===== config.mk =====
export PLATFORM = asap7
export DESIGN_NAME = mod_i2s_tx
export DESIGN_NICKNAME = d
export VERILOG_FILES = /design/src/rtl/mod_i2s_tx.sv
export SDC_FILE = /design/constraint.sdc
export NUM_CORES = 1
export LEC_CHECK = 0
export BUFFER_PORTS_ARGS = -buffer_cell BUFx2_ASAP7_75t_R
export CORE_MARGIN = 1
export CORE_UTILIZATION = 40
export CORNER = TC
export CTS_CLUSTER_SIZE = 12
export DETAILED_ROUTE_END_ITERATION = 6
export MAX_ROUTING_LAYER = M5
export PLACE_DENSITY = 0.57
export SLEW_MARGIN = 20
export SYNTH_ARGS = -nofsm -noshare
export SYNTH_HDL_FRONTEND = slang
export SYNTH_SLANG_ARGS = --single-unit

===== constraint.sdc =====
# times in ps, capacitances in fF
create_clock -name i_clk -period 1230 [get_ports i_clk]
set_clock_uncertainty 15 [all_clocks]
set_input_delay 123 -clock i_clk [delete_from_list [all_inputs] [get_ports i_clk]]
set_output_delay 123 -clock i_clk [all_outputs]
set_load 0.5 [all_outputs]

===== src/rtl/mod_i2s_tx.sv =====
// I2S transmitter: scales/saturates signed samples into a FIFO of slot words and
// serialises each as a stereo frame with internally generated BCLK/LRCLK.
module mod_i2s_tx #(
  parameter int FIFO_DEPTH  = 4,
  parameter int BCLK_DIV    = 4,
  parameter int SAMPLE_BITS = 24,
  parameter int SHIFT       = 8
) (
  input  logic                          i_clk,
  input  logic                          i_rst_n,
  input  logic [31:0]                   i_sound,
  input  logic                          i_valid,
  input  logic                          i_enable,
  input  logic                          i_clear_flags,
  output logic                          o_bclk,
  output logic                          o_lrclk,
  output logic                          o_sdata,
  output logic                          o_tick,
  output logic [$clog2(FIFO_DEPTH):0]   o_fill,
  output logic                          o_overflow,
  output logic                          o_underflow
);

  localparam int AW = $clog2(FIFO_DEPTH);
  localparam int CW = AW + 1;
  localparam int DW = (BCLK_DIV > 1) ? $clog2(BCLK_DIV) : 1;
  localparam logic [DW-1:0] DIV_LAST = DW'(BCLK_DIV - 1);
  localparam logic signed [31:0] SAT_MAX = (32'sd1 <<< (SAMPLE_BITS - 1)) - 32'sd1;
  localparam logic signed [31:0] SAT_MIN = ~SAT_MAX;

  logic [DW-1:0] div_q, div_d;
  logic          bclk_q, bclk_d;
  logic [5:0]    cnt_q, cnt_d;
  logic          lrclk_q, lrclk_d;
  logic          sdata_q, sdata_d;
  logic [31:0]   frame_q, frame_d;
  logic          tick_q, tick_d;
  logic [AW-1:0] wr_q, wr_d, rd_q, rd_d;
  logic [CW-1:0] count_q, count_d;
  logic          ovf_q, ovf_d, unf_q, unf_d;
  logic [31:0]   mem_q [FIFO_DEPTH];

  logic signed [31:0] shifted_w, sat_w;
  logic [31:0]        slot_w;
  logic [5:0]         cnt_nx;
  logic               term, fall, pop_ev, empty, full, do_pop, do_push;

  always_comb begin
    shifted_w = $signed(i_sound) >>> SHIFT;
    if (shifted_w > SAT_MAX)      sat_w = SAT_MAX;
    else if (shifted_w < SAT_MIN) sat_w = SAT_MIN;
    else                          sat_w = shifted_w;
    slot_w = 32'(sat_w) << (32 - SAMPLE_BITS);
  end

  assign term    = (div_q == DIV_LAST);
  assign fall    = i_enable && term && bclk_q;
  assign cnt_nx  = cnt_q + 6'd1;
  assign pop_ev  = fall && (cnt_q == 6'd62);
  assign empty   = (count_q == '0);
  assign full    = (count_q == CW'(FIFO_DEPTH));
  assign do_pop  = pop_ev && !empty;
  // A pop in the same cycle frees the slot the push would otherwise be denied.
  assign do_push = i_enable && i_valid && (!full || do_pop);

  always_comb begin
    div_d   = div_q;
    bclk_d  = bclk_q;
    cnt_d   = cnt_q;
    lrclk_d = lrclk_q;
    sdata_d = sdata_q;
    frame_d = frame_q;
    tick_d  = 1'b0;
    wr_d    = wr_q;
    rd_d    = rd_q;
    count_d = count_q;
    ovf_d   = (ovf_q && !i_clear_flags) || (i_enable && i_valid && full && !do_pop);
    unf_d   = (unf_q && !i_clear_flags) || (pop_ev && empty);
    if (!i_enable) begin
      div_d   = '0;
      bclk_d  = 1'b0;
      cnt_d   = '1;
      lrclk_d = 1'b0;
      sdata_d = 1'b0;
      frame_d = '0;
      wr_d    = '0;
      rd_d    = '0;
      count_d = '0;
    end else begin
      div_d  = term ? '0 : div_q + DW'(1);
      bclk_d = term ? ~bclk_q : bclk_q;
      if (fall) begin
        cnt_d   = cnt_nx;
        sdata_d = frame_q[~cnt_nx[4:0]];
        lrclk_d = (cnt_nx >= 6'd31) && (cnt_nx <= 6'd62);
      end
      if (pop_ev) begin
        frame_d = empty ? '0 : mem_q[rd_q];
        tick_d  = 1'b1;
      end
      if (do_pop)  rd_d = rd_q + AW'(1);
      if (do_push) wr_d = wr_q + AW'(1);
      count_d = count_q + CW'(do_push) - CW'(do_pop);
    end
  end

  always_ff @(posedge i_clk or negedge i_rst_n) begin
    if (!i_rst_n) begin
      div_q   <= '0;
      bclk_q  <= 1'b0;
      cnt_q   <= '1;
      lrclk_q <= 1'b0;
      sdata_q <= 1'b0;
      frame_q <= '0;
      tick_q  <= 1'b0;
      wr_q    <= '0;
      rd_q    <= '0;
      count_q <= '0;
      ovf_q   <= 1'b0;
      unf_q   <= 1'b0;
    end else begin
      div_q   <= div_d;
      bclk_q  <= bclk_d;
      cnt_q   <= cnt_d;
      lrclk_q <= lrclk_d;
      sdata_q <= sdata_d;
      frame_q <= frame_d;
      tick_q  <= tick_d;
      wr_q    <= wr_d;
      rd_q    <= rd_d;
      count_q <= count_d;
      ovf_q   <= ovf_d;
      unf_q   <= unf_d;
    end
  end

  always_ff @(posedge i_clk) begin
    if (do_push) mem_q[wr_q] <= slot_w;
  end

  assign o_bclk      = bclk_q;
  assign o_lrclk     = lrclk_q;
  assign o_sdata     = sdata_q;
  assign o_tick      = tick_q;
  assign o_fill      = count_q;
  assign o_overflow  = ovf_q;
  assign o_underflow = unf_q;

endmodule


===== asap7_excerpts/config.mk =====
# From asap7/config.mk (excerpt)
# A value set with ?= is a default, which the design's own settings replace.
export DONT_USE_CELLS          = *x1p*_ASAP7* *xp*_ASAP7*
export DONT_USE_CELLS          += SDF* ICG*
export MIN_ROUTING_LAYER       ?= M2
export MIN_CLK_ROUTING_LAYER   ?= M4
export MAX_ROUTING_LAYER       ?= M7

===== asap7_excerpts/tech.lef =====
# From asap7/lef/asap7_tech_1x_201209.lef (excerpt)
LAYER M2
  TYPE ROUTING ;
  DIRECTION HORIZONTAL ;
  WIDTH 0.018 ;
  PITCH 0.045 0.036 ;
END M2
LAYER M3
  TYPE ROUTING ;
  DIRECTION VERTICAL ;
  PITCH 0.036 ;
  WIDTH 0.018 ;
END M3
LAYER M4
  TYPE ROUTING ;
  DIRECTION HORIZONTAL ;
  PITCH 0.048 ;
  WIDTH 0.024 ;
END M4
LAYER M5
  TYPE ROUTING ;
  DIRECTION VERTICAL ;
  PITCH 0.048 ;
  WIDTH 0.024 ;
END M5
LAYER M6
  TYPE ROUTING ;
  DIRECTION HORIZONTAL ;
  PITCH 0.064 ;
  WIDTH 0.032 ;
END M6
LAYER M7
  TYPE ROUTING ;
  DIRECTION VERTICAL ;
  PITCH 0.064 ;
  WIDTH 0.032 ;
  TYPE ROUTING ;
  DIRECTION VERTICAL ;
END M7
# From asap7/lef/asap7sc7p5t_28_R_1x_220121a.lef (excerpt)
SITE asap7sc7p5t
  CLASS CORE ;
  SIZE 0.054 BY 0.270 ;
END asap7sc7p5t

===== asap7_excerpts/setRC.tcl =====
# From asap7/setRC.tcl (excerpt)
# kohm/um and fF/um, for estimates until the routed wires are extracted.
set_layer_rc -layer M2 -resistance 4.62311E-02 -capacitance 1.84542E-01
set_layer_rc -layer M3 -resistance 3.63251E-02 -capacitance 1.53955E-01
set_layer_rc -layer M4 -resistance 2.03083E-02 -capacitance 1.89434E-01
set_layer_rc -layer M5 -resistance 1.93005E-02 -capacitance 1.71593E-01
set_layer_rc -layer M6 -resistance 1.18619E-02 -capacitance 1.76146E-01
set_layer_rc -layer M7 -resistance 1.25311E-02 -capacitance 1.47030E-01
set_wire_rc -signal -resistance 3.23151E-02 -capacitance 1.73323E-01
set_wire_rc -clock -resistance 5.13971E-02 -capacitance 1.44549E-01

===== asap7_excerpts/cells.lib =====
/* Parts of the Liberty data used for synthesis and timing (excerpt, values as in the source). It
   holds, for a selection of cell families, the type with the most total area after synthesis of the
   first run. Some cells of the worst setup path after synthesis of the first run are included.
   Delay tables are given for some arcs of that path, cut to the rows and columns near its slews and
   loads. Where several tables fit an arc's edges, the slowest sets its delay; tables that set no
   delay on this path are left out. Units and nominal conditions, the same in each file, are given
   once. Other cells, attributes and tables are omitted. */
/* asap7/lib/NLDM/asap7sc7p5t_AO_RVT_TT_nldm_211120.lib.gz */
library (asap7sc7p5t_AO_RVT_TT_nldm_211120) {
  delay_model : table_lookup;
  capacitive_load_unit (1,ff);
  leakage_power_unit : "1pW";
  time_unit : "1ps";
  voltage_unit : "1V";
  nom_temperature : 25;
  nom_voltage : 0.7;
  operating_conditions (PVT_0P7V_25C) {
    process : 1;
    temperature : 25;
    voltage : 0.7;
  }
  cell (AO21x1_ASAP7_75t_R) {
    area : 0.08748;
    leakage_power () {
      value : 121.333;
    }
    pin (Y) {
      direction : output;
      function : "(A1 * A2) + (B)";
      max_capacitance : 46.08;
    }
    pin (A1) {
      direction : input;
      capacitance : 0.556025;
      rise_capacitance : 0.556025;
      fall_capacitance : 0.547479;
    }
    pin (A2) {
      direction : input;
      capacitance : 0.57002;
      rise_capacitance : 0.57002;
      fall_capacitance : 0.56961;
    }
    pin (B) {
      direction : input;
      capacitance : 0.570737;
      rise_capacitance : 0.56451;
      fall_capacitance : 0.570737;
    }
  }
}
/* asap7/lib/NLDM/asap7sc7p5t_OA_RVT_TT_nldm_211120.lib.gz */
library (asap7sc7p5t_OA_RVT_TT_nldm_211120) {
  lu_table_template (delay_template_7x7_x1) {
    variable_1 : input_net_transition;
    variable_2 : total_output_net_capacitance;
  }
  cell (OA21x2_ASAP7_75t_R) {
    area : 0.10206;
    leakage_power () {
      value : 177.822;
    }
    pin (Y) {
      direction : output;
      function : "(A1 * B) + (A2 * B)";
      max_capacitance : 92.16;
    }
    pin (A1) {
      direction : input;
      capacitance : 0.554684;
      rise_capacitance : 0.547145;
      fall_capacitance : 0.554684;
    }
    pin (A2) {
      direction : input;
      capacitance : 0.584891;
      rise_capacitance : 0.583924;
      fall_capacitance : 0.584891;
    }
    pin (B) {
      direction : input;
      capacitance : 0.572654;
      rise_capacitance : 0.572654;
      fall_capacitance : 0.565111;
    }
  }
  cell (OAI21x1_ASAP7_75t_R) {
    area : 0.11664;
    pin (Y) {
      direction : output;
      function : "(!A1 * !A2) + (!B)";
      max_capacitance : 46.08;
      timing () {
        related_pin : "A1";
        timing_sense : negative_unate;
        timing_type : combinational;
        cell_fall (delay_template_7x7_x1) {
          index_1 ("10, 20, 40");
          index_2 ("1.44, 2.88");
          values ( \
            "10.9496, 15.1471", \
            "12.9974, 17.48", \
            "16.0822, 21.3603" \
          );
        }
      }
    }
    pin (A1) {
      direction : input;
      capacitance : 1.1124;
      rise_capacitance : 1.1124;
      fall_capacitance : 1.09705;
    }
    pin (A2) {
      direction : input;
      capacitance : 0.952497;
      rise_capacitance : 0.952497;
      fall_capacitance : 0.952422;
    }
    pin (B) {
      direction : input;
      capacitance : 1.25069;
      rise_capacitance : 1.24855;
      fall_capacitance : 1.25069;
    }
  }
}
/* asap7/lib/NLDM/asap7sc7p5t_SEQ_RVT_TT_nldm_220123.lib */
library (asap7sc7p5t_SEQ_RVT_TT_nldm_220123) {
  cell (DFFHQNx1_ASAP7_75t_R) {
    area : 0.2916;
    leakage_power () {
      value : 229.737;
    }
    pin (QN) {
      direction : output;
      function : "IQN";
      max_capacitance : 46.08;
    }
    pin (CLK) {
      direction : input;
      capacitance : 0.474736;
      rise_capacitance : 0.474467;
      fall_capacitance : 0.474736;
    }
    pin (D) {
      direction : input;
      capacitance : 0.558822;
      rise_capacitance : 0.558822;
      fall_capacitance : 0.555706;
    }
    ff (IQN,IQNN) {
      clocked_on : "CLK";
      next_state : "!D";
    }
  }
}
/* asap7/lib/NLDM/asap7sc7p5t_SIMPLE_RVT_TT_nldm_211120.lib.gz */
library (asap7sc7p5t_SIMPLE_RVT_TT_nldm_211120) {
  lu_table_template (delay_template_7x7_x1) {
    variable_1 : input_net_transition;
    variable_2 : total_output_net_capacitance;
  }
  cell (AND2x2_ASAP7_75t_R) {
    area : 0.08748;
    pin (Y) {
      direction : output;
      function : "(A * B)";
      max_capacitance : 92.16;
      timing () {
        related_pin : "A";
        timing_sense : positive_unate;
        timing_type : combinational;
        cell_rise (delay_template_7x7_x1) {
          index_1 ("20, 40, 80");
          index_2 ("1.44, 2.88, 5.76");
          values ( \
            "23.1758, 26.7769, 33.0713", \
            "27.0086, 30.6699, 37.0588", \
            "32.5151, 36.3332, 42.7729" \
          );
        }
      }
    }
    pin (A) {
      direction : input;
      capacitance : 0.483326;
      rise_capacitance : 0.483326;
      fall_capacitance : 0.470103;
    }
    pin (B) {
      direction : input;
      capacitance : 0.526322;
      rise_capacitance : 0.526025;
      fall_capacitance : 0.526322;
    }
  }
  cell (FAx1_ASAP7_75t_R) {
    area : 0.20412;
    pin (CON) {
      direction : output;
      function : "(!A * !B) + (!A * !CI) + (!B * !CI)";
      max_capacitance : 46.08;
      timing () {
        related_pin : "CI";
        timing_sense : negative_unate;
        timing_type : combinational;
        when : "(!A * B)";
        cell_rise (delay_template_7x7_x1) {
          index_1 ("10, 20, 40");
          index_2 ("0.72, 1.44");
          values ( \
            "20.0723, 25.8776", \
            "23.0903, 28.9828", \
            "29.4827, 35.5839" \
          );
        }
      }
    }
    pin (SN) {
      direction : output;
      function : "(A * B * !CI) + (A * !B * CI) + (!A * B * CI) + (!A * !B * !CI)";
      max_capacitance : 46.08;
    }
    pin (A) {
      direction : input;
      capacitance : 1.82696;
      rise_capacitance : 1.82329;
      fall_capacitance : 1.82696;
    }
    pin (B) {
      direction : input;
      capacitance : 1.99671;
      rise_capacitance : 1.99586;
      fall_capacitance : 1.99671;
    }
    pin (CI) {
      direction : input;
      capacitance : 1.49446;
      rise_capacitance : 1.4923;
      fall_capacitance : 1.49446;
    }
  }
  cell (NAND2x1_ASAP7_75t_R) {
    area : 0.08748;
    leakage_power () {
      value : 91.2355;
    }
    pin (Y) {
      direction : output;
      function : "(!A) + (!B)";
      max_capacitance : 46.08;
    }
    pin (A) {
      direction : input;
      capacitance : 0.990183;
      rise_capacitance : 0.990183;
      fall_capacitance : 0.953971;
    }
    pin (B) {
      direction : input;
      capacitance : 0.990331;
      rise_capacitance : 0.988843;
      fall_capacitance : 0.990331;
    }
  }
  cell (NOR2x1_ASAP7_75t_R) {
    area : 0.08748;
    leakage_power () {
      value : 82.0628;
    }
    pin (Y) {
      direction : output;
      function : "(!A * !B)";
      max_capacitance : 46.08;
    }
    pin (A) {
      direction : input;
      capacitance : 1.00136;
      rise_capacitance : 0.963743;
      fall_capacitance : 1.00136;
    }
    pin (B) {
      direction : input;
      capacitance : 1.01718;
      rise_capacitance : 1.01718;
      fall_capacitance : 1.01471;
    }
  }
  cell (OR5x1_ASAP7_75t_R) {
    area : 0.11664;
    pin (Y) {
      direction : output;
      function : "(A) + (B) + (C) + (D) + (E)";
      max_capacitance : 46.08;
      timing () {
        related_pin : "C";
        timing_sense : positive_unate;
        timing_type : combinational;
        cell_fall (delay_template_7x7_x1) {
          index_1 ("20, 40");
          index_2 ("0.72, 1.44, 2.88");
          values ( \
            "46.1618, 50.6988, 57.9767", \
            "50.0224, 54.5835, 61.8386" \
          );
        }
      }
    }
    pin (A) {
      direction : input;
      capacitance : 0.516661;
      rise_capacitance : 0.516661;
      fall_capacitance : 0.515297;
    }
    pin (B) {
      direction : input;
      capacitance : 0.469667;
      rise_capacitance : 0.458156;
      fall_capacitance : 0.469667;
    }
    pin (C) {
      direction : input;
      capacitance : 0.468006;
      rise_capacitance : 0.456165;
      fall_capacitance : 0.468006;
    }
    pin (D) {
      direction : input;
      capacitance : 0.468636;
      rise_capacitance : 0.457041;
      fall_capacitance : 0.468636;
    }
    pin (E) {
      direction : input;
      capacitance : 0.505944;
      rise_capacitance : 0.493509;
      fall_capacitance : 0.505944;
    }
  }
  cell (XNOR2x2_ASAP7_75t_R) {
    area : 0.16038;
    pin (Y) {
      direction : output;
      function : "(A * B) + (!A * !B)";
      max_capacitance : 92.16;
      timing () {
        related_pin : "A";
        timing_sense : negative_unate;
        timing_type : combinational;
        when : "!B";
        cell_fall (delay_template_7x7_x1) {
          index_1 ("20, 40");
          index_2 ("1.44, 2.88");
          values ( \
            "38.5392, 42.1549", \
            "43.2003, 46.8208" \
          );
        }
      }
    }
    pin (A) {
      direction : input;
      capacitance : 0.972655;
      rise_capacitance : 0.968393;
      fall_capacitance : 0.972655;
    }
    pin (B) {
      direction : input;
      capacitance : 0.940348;
      rise_capacitance : 0.940348;
      fall_capacitance : 0.83577;
    }
  }
}

# Use of the excerpt's cells after synthesis of the first run
[synth_cell_usage]
columns = ["cell_type", "count", "total_area_um2"]
rows = [
  ["DFFHQNx1", 96, 27.994],
  ["NAND2x1", 104, 9.098],
  ["AO21x1", 97, 8.486],
  ["OA21x2", 75, 7.654],
  ["NOR2x1", 79, 6.911],
  ["AND2x2", 13, 1.137],
  ["XNOR2x2", 7, 1.123],
  ["OAI21x1", 3, 0.350],
  ["OR5x1", 2, 0.233],
  ["FAx1", 1, 0.204],
  ["types not in the excerpt (27)", 252, 35.648],
  ["all cells", 729, 98.838],
]

# Worst setup path after synthesis of the first run, arc by arc
# Ideal clock, no wire load.
[synth_launch]
path_type = "input -> register"
input_arrival_ps = 123.0
[synth_arcs]
columns = ["cell_type", "arc", "edges", "input_slew_ps", "load_cap_fF", "cell_delay_ps"]
rows = [
  ["BUFx2", "A to Y", "rise to rise", 0.0, 7.63, 28.5],
  ["INVx1", "A to Y", "rise to fall", 37.0, 3.01, 24.1],
  ["OR5x1", "C to Y", "fall to fall", 27.9, 1.75, 53.8],
  ["BUFx6f", "A to Y", "fall to fall", 23.9, 8.49, 26.5],
  ["NOR2x1", "A to Y", "fall to rise", 14.6, 1.45, 15.2],
  ["AND2x2", "A to Y", "rise to rise", 22.5, 3.11, 27.8],
  ["OAI21x1", "A1 to Y", "rise to fall", 19.6, 1.49, 13.1],
  ["FAx1", "CI to CON", "fall to rise", 19.0, 0.97, 24.8],
  ["XNOR2x2", "A to Y", "rise to fall", 39.9, 0.84, 41.6],
  ["XNOR2x2", "B to Y", "fall to rise", 10.2, 0.53, 27.7],
  ["AND2x2", "B to Y", "rise to rise", 8.9, 0.56, 18.5],
]
[synth_capture]
t_arrival_ps = 424.6
required_time_ps = 1196.2
slack_ps = 771.6

==> results.cfg, run 1 <==
[status]
status = finished, final reports clean

[final_layout]
final_common_cell = NAND2x1
synthToLayoutAreaGrowth_pct = 9.573
final_cell_mix = NAND2x1 (104), AO21x1 (96), DFFHQNx1 (96)
drive_above_1_share = 0.2800
fillers = 1186
insertedDiodeCount = 0
final_nets = 826

[power]
p_per_area_nw_per_um2 = 4305
leakage_nw = 88.90
p_total_mw = 0.4663
ir_drop_uv = 1163

[worst_setup_path]
startpoint_type = flip-flop
rr_endpoint = o_fill[2]
path_max_fanout = 17
r2r_cells = 9
crit_type = reg -> reg
worst_ep_arrival_time_ps = 545
timing.rr.start = cnt_q[1]
endpoint_kind = flip-flop
crit_required_ps = 1280
r2r_slack_ps = 734
critical_path.startpoint = cnt_q[1]

[sta]
final_hold_viol_count = 0
setup_viol = 0
finalCritPeriodShare = 0.4031
grt_setup_unrepaired = false
setup_slack_ps = 734.2
max_freq_ghz = 2.017
worst_pin_slew_ps = 282.2
drv_slew = 0
period_minus_slack_ps = 495.8
setup_tns_ps = 0
slew_headroom = 0.1180
fin_hold_ws_ps = 47.98

[synthesis]
syn_area_sq_um = 98.84
synth_seq_cells = 141
yosysWarnings = 1
netlist_instances = 729
synth-seq-area-share = 0.4558
yosysUniqueCellTypes = 37
synthFlopType = DFFHQNx1
avgSynthCellArea_sq_um = 0.1356
async_flop_share = 0.3191

[die]
die_w_um = 17.72
initial_utilization = 0.4101
die_y_um = 17.72
rows = 57
pin_count = 46
die_area_sq_um = 314.0
coreArea_sq_um = 241.0

[grt]
grt_max_degree = 99
grtUsageTotal = 0.08748
grt_pass1_vias = 5769
overflow = 0
grt_pass1_wl_mm = 2.761

[clocking]
root_buffer = BUFx4
clock_latency_ps = 86
ctsResizeCount = 0
cts_max_path_buffers = 2
cts_setup_buffers = 0
cts.sinks = 141
cts_tree = done
ctsHoldBuffers = 0
htreeDepth = 4
cts_made_buffers = 17
cts.clk_slew.worst_paths_ps = 15

[detailed_routing]
drt_iter0_markers = 102
routed_wl_mm = 1.683
via_per_inst = 6.605
vias = 6037
drc = 0
drt-pass1-iter-count = 3
wl_per_cell_um = 1.841
drtAntennaViolNets = 0

[place]
port_buffers = 37
dp_hpwl_mm = 1.036
routabilityCongestion = 0.6061
pre_cts_slack_ps = 708.7

[min_path]
hold_path_depth = 2
worstHoldEndpoint = mem_q[1][10]
hp-start = i_sound[18]
hp-class = in -> reg

[job]
cap_viol_max_count = 0
## metal layers
metal	vias up	GRT usage	wire length, um
M1	2464	-	-
M2	3320	0.1515	719
M3	202	0.1369	834
M4	51	0.01920	85
M5	0	0.01984	44
M6	0	-	0
M7	-	-	0
## stage by stage
stage / cells / instance area [sq um] / util
after floorplan: 773 / 100.8 / -
after global placement: 883 / 102.1 / 0.4237
after detailed placement: 883 / 102.1 / 0.4237
after CTS: 914 / 108.3 / 0.4494
after global routing: 914 / 108.3 / 0.4494
final: 914 / 108.3 / 0.4494
## final cells by class
class	instances	area, sq um	area share
inverters	69	3.018	0.02787
repair buffers	43	3.281	0.03029
tie cells	45	1.968	0.01817
clock inverters	5	0.3645	0.003366
well taps	114	3.324	0.03069
clock buffers	26	5.817	0.05372
multi-input cells	471	45.48	0.4199
flip-flops and latches	141	45.05	0.4160
## Yosys cell counts (7+ instances only)
cell type    instances  area, sq um
OA21x2              75        7.655
AO21x1              97        8.486
NOR2x1              79        6.911
OR3x1               12        1.050
OA211x2             27        3.149
XNOR2x2              7        1.123
DFFASRHQNx1         45        17.06
NAND2x1            104        9.098
AND2x2              13        1.137
DFFHQNx1            96        27.99
BUFx2               27        1.968
AO21x2              12        1.225
INVx1               69        3.018
## registers in the layout, indices dropped and copies added (netlist names), 2 cells and up
signal   cells
frame_q     24
mem_q       96
rd_q         2
div_q        2
wr_q         2
cnt_q        6
o_fill       3
## where the power goes
part / switching, mW / internal [mW] / leakage (nW)
registers: 0.0282 / 0.182 / 28.5
logic: 0.0379 / 0.0628 / 51.1
clock network: 0.0538 / 0.101 / 9.23
## critical path, cell delays in order, from the launching register on
cell,delay (ps)
DFFASRHQNx1,114
OR4x1,65
OR5x1,89
NOR2x1,28
AND2x2,30
OAI21x1,13
FAx1,27
XNOR2x2,43
XNOR2x2,29
AND2x2,19
## how the worst max path moves through the flow
stage / to / cells past startpoint / slack, ps
4_1_cts: o_fill[2] / 9 / 737
3_5_place_dp: o_fill[2] / 10 / 709
3_3_place_gp: o_fill[2] / 10 / 714
2_1_floorplan: o_fill[2] / 11 / 772
5_1_grt: o_fill[2] / 9 / 725
6_report: o_fill[2] / 9 / 734
## cells by family after synthesis
kind of cell | share of synthesized area
other | 0.0004425
DFF | 0.4558
xor gates and xnor gates | 0.01785
and+or+nand+nor | 0.2093
buffers and inverters | 0.08379
AOI/OAI and AO/OA | 0.2307
adders and majority gates | 0.002065
Note: power is estimated with default switching activity, not from simulation.
==> run 2, diff against run 1 <==
- ABC_AREA: default -> 1
- clock period: 1230 -> 500 ps (I/O delays scaled with it)
==> results.cfg, run 2 <==
[status]
status = complete, but fails checks
failed_checks = negative hold slack

[sta]
max_freq_ghz = 2.529
slew_headroom = 0.2979
period_minus_slack_ps = 395.4
grt_setup_unrepaired = false
fin_hold_ws_ps = -1.736
finalCritPeriodShare = 0.7908
setup_tns_ps = 0
worst_pin_slew_ps = 224.7
drv_slew = 0
setup_viol = 0
final_hold_viol_count = 4

[detailed_routing]
wl_per_cell_um = 1.938
via_per_inst = 6.639
routed_wl_mm = 1.921
drc = 0
drt-pass1-iter-count = 4
vias = 6579
drtAntennaViolNets = 0
drt_iter0_markers = 129

[place]
port_buffers = 37
dp_cells = 907
routabilityCongestion = 0.6106
dp_hpwl_mm = 1.271

[worst_setup_path]
crit_required_ps = 562
r2r_cells = 10
endpoint_kind = flip-flop
worst_ep_arrival_time_ps = 458
crit_type = reg -> reg
path_max_fanout = 12
startpoint_type = flip-flop

[die]
pin_count = 46
initial_utilization = 0.4085
die_area_sq_um = 322.6
die_w_um = 17.96
coreArea_sq_um = 249.5
rows = 58
die_y_um = 17.96

[final_layout]
largestRegisters = mem_q x96, frame_q x24, cnt_q x6
insertedDiodeCount = 0
final_nets = 901
largest_register_ffs = 96
regMostFlops = mem_q
synthToLayoutAreaGrowth_pct = 13.65
final_cell_mix = AO21x1 (113), INVx1 (105), OAI21x1 (103)
fin_cells = 991
drive_above_1_share = 0.2274
final_common_cell = AO21x1

[synthesis]
synth_compound_area_frac = 0.3092
netlist_instances = 747
async_flop_share = 0.3191
avgSynthCellArea_sq_um = 0.1364
netlist_top_cells_area = DFFHQNx1 (27%), DFFASRHQNx1 (17%), OAI21x1 (12%), AO21x1 (9.7%), NOR2x1 (6.8%)
synth_top_area_frac = 0.2747
synthSimpleGateAreaFrac = 0.1406
yosysUniqueCellTypes = 33
yosysWarnings = 1
synth_comb_area_leader = compound AO/OA/AOI/OAI gates
synthFlopType = DFFHQNx1
synth_largest_area_cell = DFFHQNx1
synthTopCellsByCount = AO21x1 (113), INVx1 (106), OAI21x1 (103), DFFHQNx1 (96), NOR2x1 (79)
syn_area_sq_um = 101.9
synthAdderAreaFrac = 0.002003
synth-seq-area-share = 0.4421
synth_seq_cells = 141
yosysMostFrequentCell = AO21x1
synth-xor-area-share = 0.007870

[clocking]
cts_tree = done
clock_latency_ps = 85
htreeDepth = 4
cts_setup_buffers = 0
root_buffer = BUFx4
cts_max_path_buffers = 2
cts.sinks = 141
cts.clk_slew.worst_paths_ps = 17
cts_made_buffers = 17

[power]
ir_drop_uv = 2687
p_per_area_nw_per_um2 = 9233
leakage_nw = 90.25

[job]
cap_viol_max_count = 0

[grt]
grtUsageTotal = 0.09845
grt_pass1_wl_mm = 3.123
overflow = 0
grt_max_degree = 51
grt_pass1_vias = 6513

[min_path]
hp-class = in -> async
[run 2: final timing paths]
check                              start     endpoint  slack (ps)
setup / recovery                div_q[0]    o_fill[1]         105
hold / removal                   i_rst_n    o_fill[2]          -2
setup reg to reg                div_q[0]    o_fill[1]         105
hold reg to reg              frame_q[29]  frame_q[29]          43
max in group asynchronous        i_rst_n     cnt_q[5]         354
min in group i_clk         i_clear_flags  o_underflow           6
[run 2: final cells by class]
type / instances / area, sq um
fill: 1271 / 133.7
multi-input combinational: 447 / 46.85
sequential: 141 / 45.05
timing repair buffer: 100 / 7.786
inverter: 111 / 5.001
clock buffer: 22 / 4.724
tap: 116 / 3.383
tie: 45 / 1.968
clock inverter: 9 / 1.050
[run 2: timing repair]
item	CTS	global route
resized for setup	0	0
hold endpoints to repair	139	0
hold buffers	53	0
[run 2: power breakdown]
part / switching, mW / internal (mW) / leakage [nW]
sequential: 0.0437 / 0.420 / 28.8
clock: 0.142 / 0.208 / 8.16
combinational: 0.127 / 0.129 / 53.3
[run 2: cells by family (layout without fill, tap and decap cells)]
group / after synthesis / count (layout)
AOI/OAI and AO/OA: 290 / 290
buffers and inverters: 158 / 242
and+or+nand+nor: 151 / 151
DFF: 141 / 141
xor gates and xnor gates: 5 / 5
adders and majority gates: 1 / 1
other: 1 / 45
[run 2: through the flow]
stage	area, sq um	worst slack [ps]	power, mW	utilization	hold WS (ps)
after floorplan	103.8	152.5	0.6849	-	8.332
after global placement	106.2	89.07	0.7175	0.4256	43.00
after detailed placement	106.2	88.33	0.7228	0.4256	42.57
after CTS	115.8	102.2	1.075	0.4642	3.019
after global routing	115.8	82.18	1.102	0.4642	2.363
final	115.8	104.6	1.069	0.4642	-1.736
[run 2: critical path, stage by stage, from the launching register on]
cell and delay [ps]:
DFFASRHQNx1 71, NOR2x2 29, NAND2x1 25, NOR2x1 32
NAND3x1 58, NOR2x1 24, OAI21x1 19, AND2x2 27
INVx1 12, FAx1 50, AND2x2 25
[run 2: layer usage]
layer	global-route usage	vias up	wire (um)
M1	-	2642	-
M2	0.1741	3714	833
M3	0.1569	190	968
M4	0.01977	33	90
M5	0.01655	0	29
M6	-	0	0
M7	-	-	0
==> run 3, diff against run 2 <==
- clock period: 500 -> 370 ps (I/O delays scaled with it)
==> results.cfg, run 3 (same netlist as run 2, synthesis figures left out) <==
[clocking]
cts_tree = done
cts.sinks = 141
cts.clk_slew.worst_paths_ps = 17
clock_latency_ps = 87
root_buffer = BUFx4
cts_max_path_buffers = 2
htreeDepth = 4
cts_made_buffers = 17

[worst_setup_path]
crit_end = mem_q[0][16]
crit_type = reg -> reg
path_cells = INVx6, NOR2x2, NAND3x2, OAI21x1, NAND2x2, NOR2x2, BUFx8, NOR2x1, AO21x1, BUFx2
r2r_slack_ps = 14
startpoint_type = flip-flop
cp_common_cell = NOR2x2
timing.rr.start = cnt_q[0]
path_max_fanout = 48
rr_endpoint = mem_q[0][16]
critical_path.max_stage_delay_ps = 77
critical_path.startpoint = cnt_q[0]
worst_ep_arrival_time_ps = 411
r2r_cells = 10
endpoint_kind = flip-flop
slowest_stage = DFFASRHQNx1
crit_required_ps = 425

[die]
coreArea_sq_um = 249.5
pin_count = 46
rows = 58
die_area_sq_um = 322.6
die_y_um = 17.96
initial_utilization = 0.4085
die_w_um = 17.96

[final_layout]
largest_register_ffs = 96
fillers = 1283
synthToLayoutAreaGrowth_pct = 18.54
postLayoutCellArea_sq_um = 120.8
insertedDiodeCount = 0
final_common_cell = BUFx2
regMostFlops = mem_q
largestRegisters = mem_q x96, frame_q x24, cnt_q x6
final_nets = 967
drive_above_1_share = 0.2816
final_cell_mix = BUFx2 (146), AO21x1 (113), INVx1 (105)
fin_cells = 1057
fin_util = 0.4842

[grt]
grtUsageTotal = 0.09996
grt_pass1_vias = 6695
grt_pass1_wl_mm = 3.195
overflow = 0
grt_max_degree = 51

[sta]
setup_viol = 0
period_minus_slack_ps = 355.6
max_freq_ghz = 2.812
drv_slew = 0
setup_tns_ps = 0
worst_pin_slew_ps = 191.2
slew_headroom = 0.4026
final_hold_viol_count = 0
finalCritPeriodShare = 0.9610
grt_setup_unrepaired = false

[min_path]
hp-class = in -> reg

[detailed_routing]
routed_wl_mm = 1.964
drtAntennaViolNets = 0
via_per_inst = 6.486
drt-pass1-iter-count = 4
drc = 0
vias = 6856
drt_iter0_markers = 76
wl_per_cell_um = 1.858

[place]
dp_hpwl_mm = 1.253
routabilityCongestion = 0.5918
port_buffers = 37
dp_cells = 914
dpl_cell_area_sq_um = 106.9

[power]
leakage_nw = 96.74
ir_drop_uv = 3314
p_per_area_nw_per_um2 = 12140

[job]
cap_viol_max_count = 0

[status]
status = finished, final reports clean
## run 3: repair_timing
item / 4_1_cts / 5_1_grt
setup buffers: 0 / 5
resized for setup: 0 / 1
hold buffers: 107 / 0
hold endpoints to repair: 146 / 0
setup endpoints to repair: 0 / 3
## run 3: power breakdown
part	leakage, nW	switching (mW)	total [mW]	internal (mW)
clock network	8.23	0.183	0.476	0.293
logic	59.7	0.177	0.370	0.194
registers	28.8	0.0567	0.620	0.563
## run 3: routing by layer
layer  GRT usage  routed length (um)  vias up
M3        0.1632                1006      235
M7             -                   0        -
M5       0.01868                  35        0
M6             -                   0        0
M4       0.01468                  97       35
M2        0.1753                 825     3812
M1             -                   -     2774
## run 3: area by class of cell
type                    instances  area (sq um)  share of cell area
clock inverters                 7        0.5686            0.004707
flip-flops and latches        141         45.05              0.3730
well taps                     116         3.383             0.02800
clock buffers                  24         5.059             0.04188
tie cells                      45         1.968             0.01629
multi-input cells             447         46.85              0.3878
repair buffers                166         12.92              0.1069
inverters                     111         5.001             0.04140
## run 3: critical path, delay by kind of cell, from the launching register on
family                 cells  cell delay, ps
DFF                        1              77
AOI/OAI and AO/OA          2              41
buffers and inverters      3              75
and+or+nand+nor            5             105
## run 3: worst min path at each step
stage                start  cells after the start           to  slack, ps
6_report           i_valid                      4   o_overflow          3
3_5_place_dp   frame_q[23]                      1  frame_q[23]         43
5_1_grt            i_valid                      4   o_overflow          2
4_1_cts            i_valid                      4   o_overflow          2
3_3_place_gp   frame_q[29]                      1  frame_q[29]         44
2_1_floorplan      i_rst_n                      0     cnt_q[0]         -5
## run 3: per-stage QoR
stage,setup slack (ps),hold WS (ps),power [mW]
global route,0.4473,1.502,1.511
global placement,25.37,43.58,0.9559
detailed placement,21.77,42.76,0.9627
floorplan,22.53,-4.668,0.9255
CTS,16.97,2.163,1.472
finish,14.43,3.367,1.466
